## config.mk

```make
export PLATFORM = ihp-sg13g2
export DESIGN_NAME = nibble_serial_adder
export DESIGN_NICKNAME = d
export VERILOG_FILES = /design/src/rtl/nibble_serial_adder_pkg.sv /design/src/rtl/nibble_serial_adder_csa.sv /design/src/rtl/nibble_serial_adder.sv
export SDC_FILE = /design/constraint.sdc
export NUM_CORES = 1
export LEC_CHECK = 0
export BUFFER_PORTS_ARGS = -buffer_cell sg13g2_buf_2
export CORE_MARGIN = 20
export CORE_UTILIZATION = 59
export CTS_CLUSTER_DIAMETER = 60
export DETAILED_ROUTE_END_ITERATION = 10
export PLACE_DENSITY = 0.83
export SYNTH_ARGS = -nofsm -noshare
export SYNTH_HDL_FRONTEND = slang
export SYNTH_HIERARCHICAL = 1
export SYNTH_SLANG_ARGS = --single-unit
```

## constraint.sdc

```tcl
create_clock -name clk -period 2.4 [get_ports clk]
set_input_delay 0.12 -clock clk [delete_from_list [all_inputs] [get_ports clk]]
set_output_delay 0.12 -clock clk [all_outputs]
set_load 0.02 [all_outputs]
```

## src/rtl/nibble_serial_adder_pkg.sv

```systemverilog
// rtl/nibble_serial_adder_pkg.sv - shared constants and state encoding for the nibble-serial adder
package nibble_serial_adder_pkg;

    localparam int NIB_W = 4;

    typedef enum logic [1:0] {
        IDLE = 2'd0,
        RUN  = 2'd1,
        DONE = 2'd2
    } state_t;

    // Nibble index width; a single-nibble adder still needs one counter bit.
    function automatic int idx_width(input int nibs);
        return (nibs > 1) ? $clog2(nibs) : 1;
    endfunction

endpackage

```

## src/rtl/nibble_serial_adder_csa.sv

```systemverilog
// rtl/nibble_serial_adder_csa.sv - 4-bit carry select adder stage
module nibble_serial_adder_csa
    import nibble_serial_adder_pkg::*;
(
    input  logic [NIB_W-1:0] a,
    input  logic [NIB_W-1:0] b,
    input  logic             cin,
    output logic [NIB_W-1:0] s,
    output logic             cout
);

    logic [2:0] lo;
    logic [2:0] hi0;
    logic [2:0] hi1;

    // Upper pair is precomputed for both incoming carries; the low pair's carry picks one.
    assign lo   = {1'b0, a[1:0]} + {1'b0, b[1:0]} + {2'b00, cin};
    assign hi0  = {1'b0, a[3:2]} + {1'b0, b[3:2]};
    assign hi1  = hi0 + 3'd1;

    assign s    = {(lo[2] ? hi1[1:0] : hi0[1:0]), lo[1:0]};
    assign cout = lo[2] ? hi1[2] : hi0[2];

endmodule

```

## src/rtl/nibble_serial_adder.sv

```systemverilog
// rtl/nibble_serial_adder.sv - multi-cycle WIDTH-bit adder sequencing one csa stage per nibble
module nibble_serial_adder
    import nibble_serial_adder_pkg::*;
#(
    parameter int WIDTH = 16
) (
    input  logic             clk,
    input  logic             rst,
    input  logic             start,
    input  logic [WIDTH-1:0] a,
    input  logic [WIDTH-1:0] b,
    input  logic             cin,
    output logic             busy,
    output logic             done,
    output logic [WIDTH-1:0] sum,
    output logic             cout
);

    localparam int NIBS  = WIDTH / NIB_W;
    localparam int IDX_W = idx_width(NIBS);
    localparam logic [IDX_W-1:0] LAST_IDX = IDX_W'(NIBS - 1);

    state_t           state;
    state_t           state_nx;
    logic [WIDTH-1:0] opa;
    logic [WIDTH-1:0] opb;
    logic [WIDTH-1:0] sum_nx;
    logic             carry;
    logic [IDX_W-1:0] idx;
    logic [NIB_W-1:0] nib_a;
    logic [NIB_W-1:0] nib_b;
    logic [NIB_W-1:0] nib_s;
    logic             nib_c;
    logic             accept;
    logic             last;

    assign last = (idx == LAST_IDX);

    always_comb begin
        nib_a = '0;
        nib_b = '0;
        for (int k = 0; k < NIBS; k++) begin
            if (idx == IDX_W'(k)) begin
                nib_a = opa[k*NIB_W +: NIB_W];
                nib_b = opb[k*NIB_W +: NIB_W];
            end
        end
    end

    // Only the current nibble of sum is replaced; the rest keeps partial/stale data.
    always_comb begin
        sum_nx = sum;
        for (int k = 0; k < NIBS; k++) begin
            if (idx == IDX_W'(k)) begin
                sum_nx[k*NIB_W +: NIB_W] = nib_s;
            end
        end
    end

    nibble_serial_adder_csa u_csa (
        .a    (nib_a),
        .b    (nib_b),
        .cin  (carry),
        .s    (nib_s),
        .cout (nib_c)
    );

    always_comb begin
        state_nx = state;
        accept   = 1'b0;
        busy     = 1'b0;
        done     = 1'b0;
        case (state)
            IDLE: begin
                if (start) begin
                    accept   = 1'b1;
                    state_nx = RUN;
                end
            end
            RUN: begin
                busy = 1'b1;
                if (last) begin
                    state_nx = DONE;
                end
            end
            DONE: begin
                done = 1'b1;
                if (start) begin
                    accept   = 1'b1;
                    state_nx = RUN;
                end else begin
                    state_nx = IDLE;
                end
            end
            default: state_nx = IDLE;
        endcase
    end

    always_ff @(posedge clk or posedge rst) begin
        if (rst) begin
            state <= IDLE;
            opa   <= '0;
            opb   <= '0;
            carry <= 1'b0;
            idx   <= '0;
            sum   <= '0;
            cout  <= 1'b0;
        end else begin
            state <= state_nx;
            if (accept) begin
                opa   <= a;
                opb   <= b;
                carry <= cin;
                idx   <= '0;
            end else if (state == RUN) begin
                sum   <= sum_nx;
                carry <= nib_c;
                if (last) begin
                    cout <= nib_c;
                end else begin
                    idx <= idx + 1'b1;
                end
            end
        end
    end

endmodule

```

Word-level counts from Yosys, hierarchy flattened

Index checks and enable logic that the tools add are counted.

Logic and storage cells: 57
Input bits: 36
Bits in registers: 54
Output and inout bits: 19

Muxes and demuxes: 23
Add/subtract/negate cells: 5
Reductions and logical operators: 10
Equal/unequal tests: 8
Bitwise operators: 1

Operator list:

| kind                  | number |
|---|---|
| $mux W4               | 8 |
| $mux W2               | 6 |
| $reduce_and A3 Y1     | 4 |
| $mux W1               | 8 |
| $add A2 B2 Y3         | 2 |
| $eq A2 B2 Y1 const B  | 3 |
| $ne A2 B2 Y1 const B  | 3 |
| $pmux W2 S3           | 1 |
| $eq A2 B1 Y1 const B  | 2 |
| $logic_not A2 Y1      | 2 |
| $reduce_and A2 Y1     | 2 |
| $add A3 B1 Y3         | 1 |
| $add A3 B1 Y3 const B | 1 |
| $add A2 B1 Y2 const B | 1 |
| $reduce_bool A2 Y1    | 1 |
| $reduce_or A2 Y1      | 1 |
| $not A1 Y1            | 1 |

Logic depth before layout (Yosys ltp)

Gate-level depths: netlist (run 1).

Word-level depth: 10
Depth in mapped cells: 8
Gate-level depth less buffers: 7

Hierarchy

Netlist (run 1), hierarchy kept.

Modules (own cells, without submodules):

| module                  | area an instance (µm²) | seq. area each (µm²) | instances | cells each |
|---|---|---|---|---|
| nibble_serial_adder     | 4214.9                 | 2645.4               | 1         | 144 |
| nibble_serial_adder_csa | 268.4                  | 0.0                  | 1         | 24 |

Least setup slack after synthesis (run 1)

Ideal clock, no wire load.

Path kind: reg2reg
Start point: register idx[1]
End point: register sum[11]
Stages on the path, launching flop included: 8
Path slack: 0.970 ns
Arrival: 1.308 ns
Path buffers: 1
Setup time: 0.122 ns
Cell sequence: dfrbpq_1 > buf_2 > mux4_1 > o21ai_1 > a21o_1 > a22oi_1 > xnor2_1 > mux2_1

Longest elaborated chain between the ends: 8

RTL lines:

| element                  | line                          | text |
|---|---|---|
| start: declaration       | nibble_serial_adder.sv:29     | `logic [IDX_W-1:0] idx;` |
| start signal: assignment | nibble_serial_adder.sv:121    | `idx <= idx + 1'b1;` |
| $logic_not A2 Y1         | nibble_serial_adder.sv:43     | `if (idx == IDX_W'(k)) begin` |
| $mux W4 (3 in series)    | nibble_serial_adder.sv:43     |  |
| $mux W4 *                | nibble_serial_adder.sv:43     |  |
| net nib_b[0]             | nibble_serial_adder.sv:31     | `logic [NIB_W-1:0] nib_b;` |
| $add A2 B2 Y3 *          | nibble_serial_adder_csa.sv:17 | `assign lo = {1'b0, a[1:0]} + {1'b0, b[1:0]} + {2'b00, cin};` |
| $add A3 B1 Y3 *          | nibble_serial_adder_csa.sv:17 |  |
| $mux W2 *                | nibble_serial_adder_csa.sv:21 | `assign s = {(lo[2] ? hi1[1:0] : hi0[1:0]), lo[1:0]};` |
| net nib_s[3]             | nibble_serial_adder.sv:32     | `logic [NIB_W-1:0] nib_s;` |
| end signal: assignment   | nibble_serial_adder.sv:116    | `sum <= sum_nx;` |
| end: declaration         | nibble_serial_adder.sv:15     | `output logic [WIDTH-1:0] sum,` |

The timed path passes the listed nets; every way through them passes the cells marked *.
A chain may end at the register's enable or synchronous reset.

Worst setup path after layout (run 1)

Ends and elaborated chain as after synthesis.

==> metrics.txt, run 1 <==
Max-Cap Viols 0; Antenna Nets Post-Route 0; # Taps 0; Arr. time, crit path 1790 ps; f_max 596 MHz; Vias 1497; post-cts sizing count 0; vias in the first global route 1608; HP Class primary input to flop; initial drt markers 80; Worst Skew 3.53 ps; antenna violations before repair 0; RSZ-0062 raised after global routing false; H-tree depth 3; Max FO, Critical Path 8; Final Cycle Share 0.699; WP data required 2510 ps; post-route setup slack 723 ps; outcome completed; gate count after technology mapping 168; port bufs 54; Top FF cell, synth dfrbpq_1; Synth top area share 0.590; first-pass GRT wire length 11.3 mm; Area contributors post-synth dfrbpq_1 59%, mux2_1 20%, mux4_1 6.8%, xnor2_1 2.6%, buf_8 2.1%; pre-CTS WS 753 ps; Layout Nets 274; Hold WS 78.0 ps; Die W 127 um; CTS Buf Count 9; share of layout cells above drive strength 1 0.294; largest net degree at the start of global routing 9; TritonCTS clock tree done; DRC viols 0; type of the worst setup path flop to flop; synth cell count leaders 54 x dfrbpq_1, 50 x mux2_1, 8 x mux4_1, 8 x xnor2_1, 6 x o21ai_1; wire per inst 31.9 um; Cell Rows 22; clk slew on worst S/H paths 50 ps; Die ar. 16200 um^2; count of different cell masters after synthesis 24; Via density 6.29; fillers 315; cell taking the most area after synthesis dfrbpq_1; Max-slew headroom 0.891; Final GP Congestion 0.551; core region area 7220 um^2; # IOs 55; Avg Cell Area, Syn 26.7 um^2; Root Driver buf_4; setup TNS 0 ps; Post-Route WL 7.60 mm; top-count cell post-synth dfrbpq_1; clock latency on the worst-skew pair 230 ps; yosys warns 4; fin. max-slew vios 0; ant diodes 0; Seq cells post-synth 54; Final Setup Violations 0; crit path launch type flop; clock sink total 54; Post-Syn Nets 204; Pre-Repair DR Iteration Count 4; Worst-Margin Slew 274 ps; Detailed Place HPWL 6.17 mm; GR Overflow Total 0; max-fanout violation count 0; CTS max path bufs 2; mapped cell area 4480 um^2; Post-CTS Setup Inserts 0; CP endpoint kind flop; gr usage total 0.0665; die span in y 127 um; final worst path period need 1680 ps; hold_buf cts 0; starting density of the core 0.621; Hold Vio Cnt, Final 0; sequential element share of the synthesized area 0.590; Area Overhead vs Synth 13.3%; post-layout util 0.703
-- final timing paths --
path / startpoint / to / slack, ps / cells past startpoint
worst max register to register: idx[1] / sum[11] / 720 / 7
worst max-delay path: idx[1] / sum[11] / 720 / 7
worst min register to register: opa[0] / opa[0] / 320 / 1
worst min-delay path: b[10] / opb[10] / 80 / 2
max in group asynchronous: rst / opa[12] / 1420 / 5
min in group asynchronous: rst / opb[12] / 250 / 2
-- cell type report --
type | instances | area [um^2] | share of cell area
inverters | 5 | 29.0 | 0.00571
clock buffers | 9 | 131 | 0.0257
flip-flops and latches | 54 | 2650 | 0.521
multi-input cells | 100 | 1670 | 0.329
clock inverters | 2 | 10.9 | 0.00214
repair buffers | 68 | 595 | 0.117
-- worst max-delay path, cell delays in order, from the launching register on --
cell and delay, ps:
dfrbpq_1 270, buf_1 260, mux4_1 360, a22oi_1 160, a21o_1 150, a22oi_1 70
xnor2_1 150, mux2_1 140
-- layout by cell type (no fill, tap or decap), types with 2 or more instances in the layout --
master	synthesis	routed
inv_1	4	6
and3_1	2	2
mux4_1	8	8
a21oi_1	5	5
nor2_1	3	3
o21ai_1	6	6
buf_4	0	9
mux2_1	50	50
nor2b_1	3	3
buf_1	0	12
dfrbpq_1	54	54
a21o_1	2	2
xnor2_1	8	8
nand2_1	2	2
a22oi_1	3	3
buf_2	5	56
-- cell families after synthesis --
group / share of synthesized area
buffers and inverters: 0.0376
xor gates and xnor gates: 0.0259
AOI/OAI and AO/OA: 0.0384
and+or+nand+nor: 0.0376
DFF: 0.590
muxes: 0.270
-- registers in the layout (all words and copies together), names as in the netlist --
name,count
opb,16
opa,16
state,2
cout,1
carry,1
sum,16
idx,2
-- stage by stage --
step           instance area (um^2)  std cells
2_1_floorplan                  4480        168
3_3_place_gp                   4940        227
3_5_place_dp                   4940        227
4_1_cts                        5080        238
5_1_grt                        5080        238
6_report                       5080        238
-- routing by layer --
metal,up-vias,wire (um),global-route usage
Metal5,-,0,0
Metal4,0,88,0
Metal3,30,3220,0.100
Metal2,674,4300,0.175
Metal1,793,-,-
Power of run 1 is not shown: default switching activity piles up to over one toggle a cycle in this logic, so the estimate is an artifact.
==> inputs of run 2 (changes only) <==
--- a/config.mk
+++ b/config.mk
@@ -7,10 +7,10 @@
 export LEC_CHECK = 0
 export BUFFER_PORTS_ARGS = -buffer_cell sg13g2_buf_2
 export CORE_MARGIN = 20
-export CORE_UTILIZATION = 59
+export CORE_UTILIZATION = 49
 export CTS_CLUSTER_DIAMETER = 60
 export DETAILED_ROUTE_END_ITERATION = 10
-export PLACE_DENSITY = 0.83
+export PLACE_DENSITY = 0.73
 export SYNTH_ARGS = -nofsm -noshare
 export SYNTH_HDL_FRONTEND = slang
 export SYNTH_HIERARCHICAL = 1
==> constraint.sdc (replaced) <==
create_clock -name clk -period 1.4 [get_ports clk]
set_input_delay 0.07 -clock clk [delete_from_list [all_inputs] [get_ports clk]]
set_output_delay 0.07 -clock clk [all_outputs]
set_load 0.02 [all_outputs]
==> run 2 against run 1 <==
  * Sequential share of layout area is 1.7 points lower
  * Die area is 14% higher
  * Global-route usage is 0.94 points lower
  * First-iteration DRC count stayed put
  * Maximum frequency is 26% higher
  * Design area is 3.4% higher
  * Non-clock buffer count is 17 higher
  * Clock skew is 2.4 ps higher
  * Core utilization is 9.4 points lower
  * Setup slack worse by 660 ps
  * Critical path depth is 1 higher
  * Wire length is 3.0% lower
  * Critical path type unchanged
  * Highest routed layer unchanged
==> metrics.txt, run 2 (same netlist as run 1, synthesis figures left out) <==
post-layout util 0.609; wire per inst 28.9 um; Post-Route WL 7.37 mm; Max FO, Critical Path 7; CTS Buf Count 9; Hold Vio Cnt, Final 0; Detailed Place HPWL 5.91 mm; clock sink total 54; DRC viols 0; Max-slew headroom 0.892; gr usage total 0.0571; first-pass GRT wire length 11.1 mm; Cell Rows 24; FF-to-FF Start idx[1]; fillers 433; Top cell by count, worst path o21ai_1; WP data required 1510 ps; Worst path slowest cell mux4_1; Hold Path Cell Cnt 2; die span in y 136 um; final worst path period need 1340 ps; # Taps 0; Layout Nets 291; core region area 8620 um^2; area of the multi-input gates 1670 um^2; commonest non-fill, non-tap cell in the layout buf_2; H-tree depth 3; fin. max-slew vios 0; Die ar. 18400 um^2; Vias 1529; antenna violations before repair 0; R2R cell count 8; max-fanout violation count 0; initial drt markers 80; clk slew on worst S/H paths 50 ps; Final Setup Violations 0; WP buf/inv 1; clock latency on the worst-skew pair 230 ps; worst-path cell chain mux4_1 > o21ai_1 > buf_2 > a21oi_2 > o21ai_1 > a21oi_2 > o21ai_1 > a21oi_1; FF/Latch Area 2650 um^2; RSZ-0062 raised after global routing true; starting density of the core 0.520; share of layout cells above drive strength 1 0.294; largest net degree at the start of global routing 9; Area Overhead vs Synth 17.2%; highest-count cells in the layout ignoring fill and taps 56 x buf_2, 52 x dfrbpq_1, 50 x mux2_1, 25 x buf_1, 10 x buf_4; Hold Path Sink opa[8]; HP Start a[8]; Final GP Congestion 0.532; Top Registers opa x16, opb x16, sum x16; outcome completed; type of the worst setup path flop to flop; GR Overflow Total 0; CP endpoint kind flop; pre-CTS WS -80.7 ps; crit path launch type flop; Pre-Repair DR Iteration Count 4; Final Cycle Share 0.954; vias in the first global route 1695; Die W 136 um; Worst Skew 5.93 ps; slowest stage delay, CP 270 ps; TritonCTS clock tree done; Arr. time, crit path 1450 ps; f_max 749 MHz; delay-heaviest family, CP compound AO/OA/AOI/OAI gates; ant diodes 0; # IOs 55; HP Class primary input to flop; Critical R2R Capture carry; Via density 6.00; Max-Cap Viols 0; Hold WS 24.9 ps; port bufs 54; Root Driver buf_4; Worst-Margin Slew 271 ps; setup slack, reg-to-reg 60 ps; Antenna Nets Post-Route 0; CTS max path bufs 2; post-route setup slack 64.2 ps
-- run 2: changes by cell type in the layout (fill, tap and decap cells not counted), sizes merged --
| cell | before | now |
|---|---|---|
| dlygate4sd3 | 0 | 2 |
| buf | 77 | 92 |
-- run 2: layout make-up --
cell class                 instances  share of cell area
clock inverter                     2             0.00207
inverter                           5             0.00552
sequential                        54               0.504
multi-input combinational        100               0.319
clock buffer                       9              0.0249
timing repair buffer              85               0.145
-- run 2: how the worst max path moves through the flow --
stage,startpoint,to,slack [ps],cells past startpoint
after floorplan,idx[1],sum[11],20,7
after global placement,idx[1],sum[3],30,6
after detailed placement,idx[1],carry,-80,7
after CTS,idx[1],carry,40,8
after global routing,idx[1],carry,-30,8
final,idx[1],carry,60,8
-- run 2: metal layers --
metal,part of all wire,wire length (um),global-route usage
Metal4,0.0064,47,0
Metal5,0,0,0
Metal3,0.47,3480,0.0950
Metal2,0.52,3840,0.139
-- run 2: repair_timing --
item	4_1_cts	5_1_grt
pin swaps	1	4
endpoints found under the hold margin	1	1
gates resized for setup	2	1
setup buffers	1	4
setup endpoints to repair	10	6
hold buffers	1	1
-- run 2: through the flow --
| stage | instance area, um^2 | cells | setup TNS [ps] |
|---|---|---|---|
| floorplan | 4490 | 168 | 0 |
| global placement | 5030 | 237 | 0 |
| detailed placement | 5030 | 237 | -337 |
| CTS | 5200 | 250 | 0 |
| global route | 5250 | 255 | -82.5 |
| finish | 5250 | 255 | 0 |
Power of run 2 is left out for the same reason.
==> inputs of run 3 (changes only) <==
--- a/config.mk
+++ b/config.mk
@@ -5,7 +5,7 @@
 export SDC_FILE = /design/constraint.sdc
 export NUM_CORES = 1
 export LEC_CHECK = 0
-export BUFFER_PORTS_ARGS = -buffer_cell sg13g2_buf_2
+export BUFFER_PORTS_ARGS = -buffer_cell sg13g2_buf_4
 export CORE_MARGIN = 20
 export CORE_UTILIZATION = 49
 export CTS_CLUSTER_DIAMETER = 60
==> run 3 against run 2 <==
  * First-iteration DRC count up 18%
  * Flip-flop and latch count unchanged
  * Hold slack worse by 3.7 ps
==> metrics.txt, run 3 (same netlist as run 1, synthesis figures left out) <==
core region area 8620 um^2; Max FO, Critical Path 5; TritonCTS clock tree done; gr usage total 0.0634; # IOs 55; DRC viols 0; CP endpoint kind flop; port bufs 54; highest-count cells in the layout ignoring fill and taps 64 x buf_4, 52 x dfrbpq_1, 50 x mux2_1, 21 x buf_1, 12 x dlygate4sd3_1; Max-Cap Viols 0; CTS max path bufs 2; clk slew on worst S/H paths 50 ps; antenna violations before repair 0; Root Driver buf_4; share of layout cells above drive strength 1 0.295; commonest non-fill, non-tap cell in the layout buf_4; H-tree depth 3; routed wl Metal3 3.52 mm; clock latency on the worst-skew pair 240 ps; HP Class primary input to flop; Area Overhead vs Synth 27.7%; Top Registers opa x16, opb x16, sum x16; die span in y 136 um; Die W 136 um; Post-Route WL 8.13 mm; Detailed Place HPWL 6.51 mm; Arr. time, crit path 1490 ps; WP data required 1510 ps; fin. max-slew vios 0; CTS Buf Count 9; post-layout util 0.664; GR Overflow Total 0; Cell Rows 24; Hold Vio Cnt, Final 0; outcome completed; Post-DP Area 5330 um^2; ant diodes 0; Final Setup Violations 0; wire length on Metal4 322 um; RSZ-0062 raised after global routing true; wire per inst 30.8 um; Via density 6.14; Layout Nets 300; final worst path period need 1370 ps; vias in the first global route 1729; Post-Layout Inst Area 5720 um^2; clock sink total 54; type of the worst setup path flop to flop; Vias 1621; Hold WS 21.2 ps; Pre-Repair DR Iteration Count 4; wl on Metal2 4.29 mm; Final Cycle Share 0.981; first-pass GRT wire length 12.2 mm; crit path launch type flop; Antenna Nets Post-Route 0; Die ar. 18400 um^2; # Taps 0; f_max 728 MHz; max-fanout violation count 0; Final GP Congestion 0.530; largest net degree at the start of global routing 9; Worst-Margin Slew 255 ps; Placed Cells 234; Max-slew headroom 0.898; starting density of the core 0.520; Non-Filler Instances 264; initial drt markers 94; Worst Skew 5.43 ps
[run 3: cell types whose count changed in the layout (fill, tap and decap cells not counted), sizes merged]
cell,delta
buf,-1
dlygate4sd3,+10
[run 3: cell type report]
type	count	area, um^2
clock buffer	9	131
clock inverter	2	10.9
fill	363	2900
inverter	5	29.0
multi-input combinational	100	1670
sequential	54	2650
timing repair buffer	94	1230
[run 3: path summary, 6_finish.rpt]
kind	from	to	slack, ps	cells after the start
max in group asynchronous	rst	opa[0]	830	4
max	idx[0]	carry	30	7
min reg2reg	opb[5]	opb[5]	320	1
min in group asynchronous	rst	opb[14]	140	2
min	a[14]	opa[14]	20	2
max reg2reg	idx[0]	carry	30	7
[run 3: layer usage]
metal   GRT usage  part of all wire
Metal5          0                 0
Metal4    0.00208             0.040
Metal3     0.0981              0.43
Metal2      0.161              0.53
[run 3: metrics by stage]
step / setup slack [ps] / TNS, ps
floorplan: 16.2 / 0
global placement: 61.8 / 0
detailed placement: -50.4 / -84.1
CTS: 4.34 / 0
global route: -47.2 / -237
finish: 26.8 / 0
[run 3: worst max-delay path, stage by stage (launching register included)]
cell and delay, ps:
dfrbpq_2 250, mux4_1 310, a22oi_1 170, a21oi_2 120, o21ai_1 130, a21oi_2 80, o21ai_1 120, a21oi_1 80
[run 3: what timing repair did]
action | CTS | global route
gates resized for setup | 1 | 2
endpoints found under the hold margin | 1 | 11
setup endpoints to repair | 5 | 5
setup buffers | 1 | 6
hold buffers | 1 | 11
pin swaps | 1 | 8
Power of run 3 is left out for the same reason.
